`src/rtl/uart_pkg.sv`:
```
// rtl/uart_pkg.sv - shared UART types and helpers used by both the RX and TX sides
package uart_pkg;

  typedef enum logic [2:0] {
    rx_idle,
    rx_start,
    rx_data,
    rx_stop,
    rx_wait_high
  } UARTRxState;

  // round(oversample * freq_out * 2^acc_precision / freq_in), evaluated in 64 bits
  function automatic longint unsigned baud_increment(
    input longint unsigned freq_in,
    input longint unsigned freq_out,
    input int unsigned     acc_precision,
    input longint unsigned oversample
  );
    longint unsigned num;
    num = oversample * freq_out * (64'd1 << acc_precision);
    return (num + freq_in / 64'd2) / freq_in;
  endfunction

  function automatic logic majority3(input logic a, input logic b, input logic c);
    return (a & b) | (a & c) | (b & c);
  endfunction

endpackage

```
`src/rtl/uart_rx_if.sv`:
```
// rtl/uart_rx_if.sv - serial input and received-byte output bundle of the UART receiver
interface uart_rx_if;
  logic       uart_in;
  logic [7:0] data_out;
  logic       data_valid;
  logic       framing_error;

  modport master (
    input  uart_in,
    output data_out,
    output data_valid,
    output framing_error
  );

  modport slave (
    output uart_in,
    input  data_out,
    input  data_valid,
    input  framing_error
  );
endinterface

```
`src/rtl/uart_baud_gen.sv`:
```
// rtl/uart_baud_gen.sv - fractional accumulator tick generator; the carry-out is the tick
module uart_baud_gen #(
  parameter int unsigned     acc_precision = 16,
  parameter longint unsigned increment     = 1208
) (
  input  logic i_clock,
  input  logic i_reset,
  output logic o_tick
);

  localparam logic [acc_precision:0] inc_w = increment[acc_precision:0];

  logic [acc_precision:0] r_acc;

  // The previous carry is dropped on each update, so the accumulator never overflows
  always_ff @(posedge i_clock) begin
    if (i_reset) begin
      r_acc <= '0;
    end else begin
      r_acc <= {1'b0, r_acc[acc_precision-1:0]} + inc_w;
    end
  end

  assign o_tick = r_acc[acc_precision];

endmodule

```
`src/rtl/uart_rx.sv`:
```
// rtl/uart_rx.sv - 8N1 UART receiver, 16x oversampled with 3-sample majority vote per bit
module uart_rx
  import uart_pkg::*;
#(
  parameter int unsigned freq_in       = 50000000,
  parameter int unsigned freq_out      = 57600,
  parameter int unsigned acc_precision = 16
) (
  input  logic       clock,
  input  logic       reset,
  uart_rx_if.master  bus
);

  localparam longint unsigned increment =
    baud_increment(64'(freq_in), 64'(freq_out), acc_precision, 64'd16);

  logic       r_sync1;
  logic       r_sync2;
  logic       w_rx_s;
  logic       w_tick;
  logic       w_maj;

  UARTRxState r_state;
  logic [3:0] r_os_cnt;
  logic [2:0] r_bit_idx;
  logic [7:0] r_shift;
  logic       r_s7;
  logic       r_s8;

  uart_baud_gen #(
    .acc_precision(acc_precision),
    .increment    (increment)
  ) u_baud_gen (
    .i_clock(clock),
    .i_reset(reset),
    .o_tick (w_tick)
  );

  always_ff @(posedge clock) begin
    if (reset) begin
      r_sync1 <= 1'b1;
      r_sync2 <= 1'b1;
    end else begin
      r_sync1 <= bus.uart_in;
      r_sync2 <= r_sync1;
    end
  end

  assign w_rx_s = r_sync2;
  assign w_maj  = majority3(r_s7, r_s8, w_rx_s);

  always_ff @(posedge clock) begin
    if (reset) begin
      r_state            <= rx_idle;
      r_os_cnt           <= 4'd0;
      r_bit_idx          <= 3'd0;
      r_shift            <= 8'd0;
      r_s7               <= 1'b0;
      r_s8               <= 1'b0;
      bus.data_out       <= 8'd0;
      bus.data_valid     <= 1'b0;
      bus.framing_error  <= 1'b0;
    end else begin
      bus.data_valid    <= 1'b0;
      bus.framing_error <= 1'b0;
      if (w_tick) begin
        if (r_state == rx_start || r_state == rx_data || r_state == rx_stop) begin
          r_os_cnt <= r_os_cnt + 4'd1;
          if (r_os_cnt == 4'd7) r_s7 <= w_rx_s;
          if (r_os_cnt == 4'd8) r_s8 <= w_rx_s;
        end
        case (r_state)
          rx_idle: begin
            // The detecting tick is tick 0 of the start bit
            if (!w_rx_s) begin
              r_state  <= rx_start;
              r_os_cnt <= 4'd1;
            end
          end
          rx_start: begin
            if (r_os_cnt == 4'd9 && w_maj) begin
              r_state <= rx_idle;
            end else if (r_os_cnt == 4'd15) begin
              r_state   <= rx_data;
              r_bit_idx <= 3'd0;
            end
          end
          rx_data: begin
            if (r_os_cnt == 4'd9) begin
              r_shift <= {w_maj, r_shift[7:1]};
            end
            if (r_os_cnt == 4'd15) begin
              if (r_bit_idx == 3'd7) begin
                r_state <= rx_stop;
              end else begin
                r_bit_idx <= r_bit_idx + 3'd1;
              end
            end
          end
          rx_stop: begin
            // Leaving at mid-stop-bit gives half a bit of slack to resync on the next start
            if (r_os_cnt == 4'd9) begin
              if (w_maj) begin
                bus.data_out   <= r_shift;
                bus.data_valid <= 1'b1;
                r_state        <= rx_idle;
              end else begin
                bus.framing_error <= 1'b1;
                r_state           <= rx_wait_high;
              end
            end
          end
          rx_wait_high: begin
            if (w_rx_s) r_state <= rx_idle;
          end
          default: r_state <= rx_idle;
        endcase
      end
    end
  end

endmodule

```
`src/flat_wrapper.sv`:
```
// flat-port wrapper written by rule: the top's interface ports become plain ports
module uart_rx_flat import uart_pkg::*;
#(
  parameter int unsigned freq_in       = 50000000,
  parameter int unsigned freq_out      = 57600,
  parameter int unsigned acc_precision = 16
)
  (clock, reset, bus_uart_in, bus_data_out, bus_data_valid, bus_framing_error);
  uart_rx_if bus_i ();
  input  logic clock;
  input  logic reset;
  input wire logic [$bits(bus_i.uart_in)-1:0] bus_uart_in;
  output wire logic [$bits(bus_i.data_out)-1:0] bus_data_out;
  output wire logic [$bits(bus_i.data_valid)-1:0] bus_data_valid;
  output wire logic [$bits(bus_i.framing_error)-1:0] bus_framing_error;
  assign bus_i.uart_in = bus_uart_in;
  assign bus_data_out = bus_i.data_out;
  assign bus_data_valid = bus_i.data_valid;
  assign bus_framing_error = bus_i.framing_error;
  uart_rx #(.freq_in(freq_in), .freq_out(freq_out), .acc_precision(acc_precision)) u_core (.clock(clock), .reset(reset), .bus(bus_i));
endmodule
```
`config.mk`:
```
export PLATFORM = asap7
export DESIGN_NAME = uart_rx_flat
export DESIGN_NICKNAME = d
export VERILOG_FILES = /design/src/rtl/uart_pkg.sv /design/src/rtl/uart_rx_if.sv /design/src/rtl/uart_baud_gen.sv /design/src/rtl/uart_rx.sv /design/src/flat_wrapper.sv
export SDC_FILE = /design/constraint.sdc
export NUM_CORES = 1
export LEC_CHECK = 0
export ABC_AREA = 1
export BUFFER_PORTS_ARGS = -buffer_cell BUFx4_ASAP7_75t_R
export CAP_MARGIN = 20
export CORE_MARGIN = 1
export CORE_UTILIZATION = 45
export CORNER = TC
export CTS_CLUSTER_SIZE = 12
export DETAILED_ROUTE_END_ITERATION = 8
export SLEW_MARGIN = 30
export SYNTH_ARGS = -nofsm -noshare
export SYNTH_HDL_FRONTEND = slang
export SYNTH_SLANG_ARGS = --single-unit
```
`constraint.sdc`:
```
# times in ps, capacitances in fF
create_clock -name clock -period 470 [get_ports clock]
set_input_delay 23.5 -clock clock [delete_from_list [all_inputs] [get_ports clock]]
set_output_delay 23.5 -clock clock [all_outputs]
set_load 2 [all_outputs]
```
==> key figures <==
Run status
  – Status: finished clean

STA
  – Final period util: 0.572
  – Setup violators final: 0
  – Hold WS: 5.25 ps
  – Final TNS setup: 0 ps
  – Pins Over Slew Limit: 0
  – Worst Skew: 5.50 ps
  – Least-Margin Pin Slew: 136 ps
  – Min Clock Period, post-route: 269 ps
  – Peak Freq: 3720 MHz
  – Final Hold Fails: 0
  – RSZ-0062 raised after global routing: false
  – Slew margin rel.: 0.575

Worst setup path
  – Startpoint class of the critical path: flop
  – Crit path launch: u_core.r_os_cnt[0]$_SDFFE_PP0P_
  – Critical-path top delay cell: DFFHQNx1
  – Worst path most repeated cell: NAND2x2
  – Reg2reg start: u_core.r_os_cnt[0]$_SDFFE_PP0P_
  – CP max FO: 17
  – R2R Setup Slk: 201 ps
  – Crit path arrival time: 314 ps
  – Setup crit end kind: flop
  – Crit-path cells: INVx4 -> NAND2x2 -> INVx3 -> NAND2x2 -> NOR2x2 -> NAND3x2 -> OA21x2
  – Kind of cell adding the most delay to the critical path: simple AND/OR/NAND/NOR gates
  – Bufs and invs on worst path: 2
  – Worst endpoint required time: 516 ps
  – R2r worst-path depth: 7
  – WS Path Type: reg -> reg
  – Slowest stage delay, CP: 87 ps
  – Reg-to-Reg End: u_core.bus.data_out[5]$_SDFFE_PP0P_

Drt
  – Detail Route Antenna Nets: 0
  – Initial DRT Pass Iterations: 3
  – Via count: 1944
  – DR vias/cell: 5.79
  – WL final: 447 µm
  – Starting DRT DRC Count: 3
  – Drt wl/cell: 1.33 µm
  – # DRC: 0

Clock network
  – Clock Latency Late Sink: 57 ps
  – Root Driver: BUFx2
  – TritonCTS buffer count: 5
  – CTS resizes: 0
  – Reg clk slew, reported paths: 45 ps
  – Clk buf depth: 2
  – Setup repair bufs after CTS: 0
  – CTS sink cnt: 46
  – Post-cts hold buffer count: 1
  – CTS tree: built
  – H-tree levels: 2

Power
  – Comb pwr share: 0.078
  – Clk network pwr share: 0.314
  – Power Density: 5470 nW/µm²
  – Flop pwr share: 0.608
  – Worst vdd ir: 0.00145 V
  – Net Sw Power: 0.0000522 W
  – Switch share: 0.262
  – Pleak: 33.4 nW
  – Internal power: 0.000147 W

Logic synthesis
  – Leading post-synthesis cells by cell area: DFFHQNx1 40%, AOI21x1 12%, OA21x2 6.4%
  – Yosys warnings: 1
  – Synth Area per Inst: 0.129 µm²
  – Yosys top cell by area: DFFHQNx1
  – Syn Inst Count: 262
  – Yosys top cell area share: 0.398
  – FF+latch count, synth: 46
  – Part of the Yosys area used for sequential elements: 0.398
  – Cell Area, Synth: 33.7 µm²
  – Synthesized Nets: 265
  – Synth cell types: 29

Cells and area
  – Fraction of layout cells with a size suffix above 1: 0.259
  – Final nets: 276
  – Fin area: 36.5 µm²
  – ANT cells: 0
  – Fill cell count: 390
  – Syn-to-layout area delta: 8.35%
  – Final core utilization: 0.508

Die
  – Starting density of the core: 0.469
  – Core area: 71.9 µm²
  – Num ports: 13
  – Chip Height: 10.7 µm
  – Die area: 114 µm²
  – FP Rows: 31
  – Die X: 10.7 µm

GRT
  – GRT overflow: 0
  – First-pass GRT wire length: 801 µm
  – Largest net degree at the start of global routing: 31
  – Vias in the first global route: 1928
  – Overall Global Routing Usage: 0.0534

Place
  – Gpl congestion: 0.523
  – IO buf count: 12
  – Post-DP HPWL: 329 µm
  – Area after DPL: 35.7 µm²

Min path
  – Hold Path End: u_core.r_sync1$_SDFF_PP1_
  – Worst hold start: bus_uart_in
  – Hold Crit Class: in -> reg
  – WHS Path Cells: 3

Flow run
  – MaxCap Viol Count: 0
==> power by group through the flow <==
stage	Clock [W]	Sequential, W	Combinational [W]
6_report	0.0000626	0.000121	0.0000156
3_5_place_dp	0	0.000127	0.0000156
4_1_cts	0.0000640	0.000121	0.0000158
2_1_floorplan	0	0.000127	0.0000146
3_3_place_gp	0	0.000127	0.0000156
5_1_grt	0.0000663	0.000122	0.0000167
==> synthesized netlist by cell type (all sizes together) <==
master  instances
DFFHQN         46
INV            45
AOI21          34
NAND2          28
NOR2           22
OA21           21
OAI21          13
AND3           11
AND2            9
BUF             9
AO21            6
NAND3           5
OR2             4
AND4            3
OR3             2
MAJ             1
NOR3            1
OR4             1
XOR2            1
==> tightest hold or removal path: stages <==
cell,delay [ps]
BUFx2,15
BUFx4,24
OR2x2,22
==> registers in the layout, indices dropped and copies added (netlist names), 3 cells and up <==
register                 flops
u_core.r_bit_idx             3
u_core.r_os_cnt              4
u_core.r_shift               8
u_core.u_baud_gen.r_acc     14
u_core.bus.data_out          8
u_core.r_state               3
==> layer usage <==
| layer | track usage | wire length, µm | up-vias |
|---|---|---|---|
| M1 | - | - | 855 |
| M2 | 0.125 | 202 | 1029 |
| M3 | 0.102 | 210 | 46 |
| M4 | 0.0188 | 22 | 14 |
| M5 | 0.0146 | 11 | 0 |
| M6 | 0 | 0 | 0 |
| M7 | 0 | 0 | - |
==> final cells by class <==
type / instances / area [µm²] / share of cell area
inverter: 45 / 2.06 / 0.0563
tap: 62 / 1.81 / 0.0495
sequential: 46 / 13.4 / 0.367
clock inverter: 2 / 0.190 / 0.00519
multi-input combinational: 162 / 17.2 / 0.471
clock buffer: 6 / 0.569 / 0.0156
timing repair buffer: 13 / 1.30 / 0.0355
==> cell families (layout without fill, tap and decap cells) <==
| family | count (synthesis) | in the layout | synth area share |
|---|---|---|---|
| adders and majority gates | 1 | 1 | 0.00389 |
| DFF | 46 | 46 | 0.398 |
| AOI/OAI and AO/OA | 74 | 74 | 0.242 |
| and+or+nand+nor | 86 | 86 | 0.260 |
| buffers and inverters | 54 | 66 | 0.0921 |
| xor gates and xnor gates | 1 | 1 | 0.00476 |
==> placed cells by master (no fill, tap or decap), types with 6 or more instances in the layout <==
master,instances
AOI21x1,34
NOR2x1,19
OA21x2,21
NAND2x1,22
INVx1,42
DFFHQNx1,46
NAND2x2,6
BUFx2,6
AO21x1,6
AND2x2,8
AND3x1,10
OAI21x1,13
BUFx4,12
==> worst max path at each step <==
stage	end	cells after the start
after floorplan	u_core.bus.data_out[2]$_SDFFE_PP0P_	8
after global placement	u_core.bus.data_out[6]$_SDFFE_PP0P_	7
after detailed placement	u_core.bus.data_out[6]$_SDFFE_PP0P_	7
after CTS	u_core.bus.data_out[6]$_SDFFE_PP0P_	7
after global routing	u_core.bus.data_out[4]$_SDFFE_PP0P_	7
final	u_core.bus.data_out[5]$_SDFFE_PP0P_	7
==> metrics by stage <==
stage	std cells	worst slack, ps	total power [W]
final	336	201	0.000200
after global routing	336	191	0.000205
after CTS	336	202	0.000201
after detailed placement	327	205	0.000142
after global placement	327	207	0.000142
after floorplan	262	221	0.000141
Note: power is estimated with default switching activity, not from simulation.
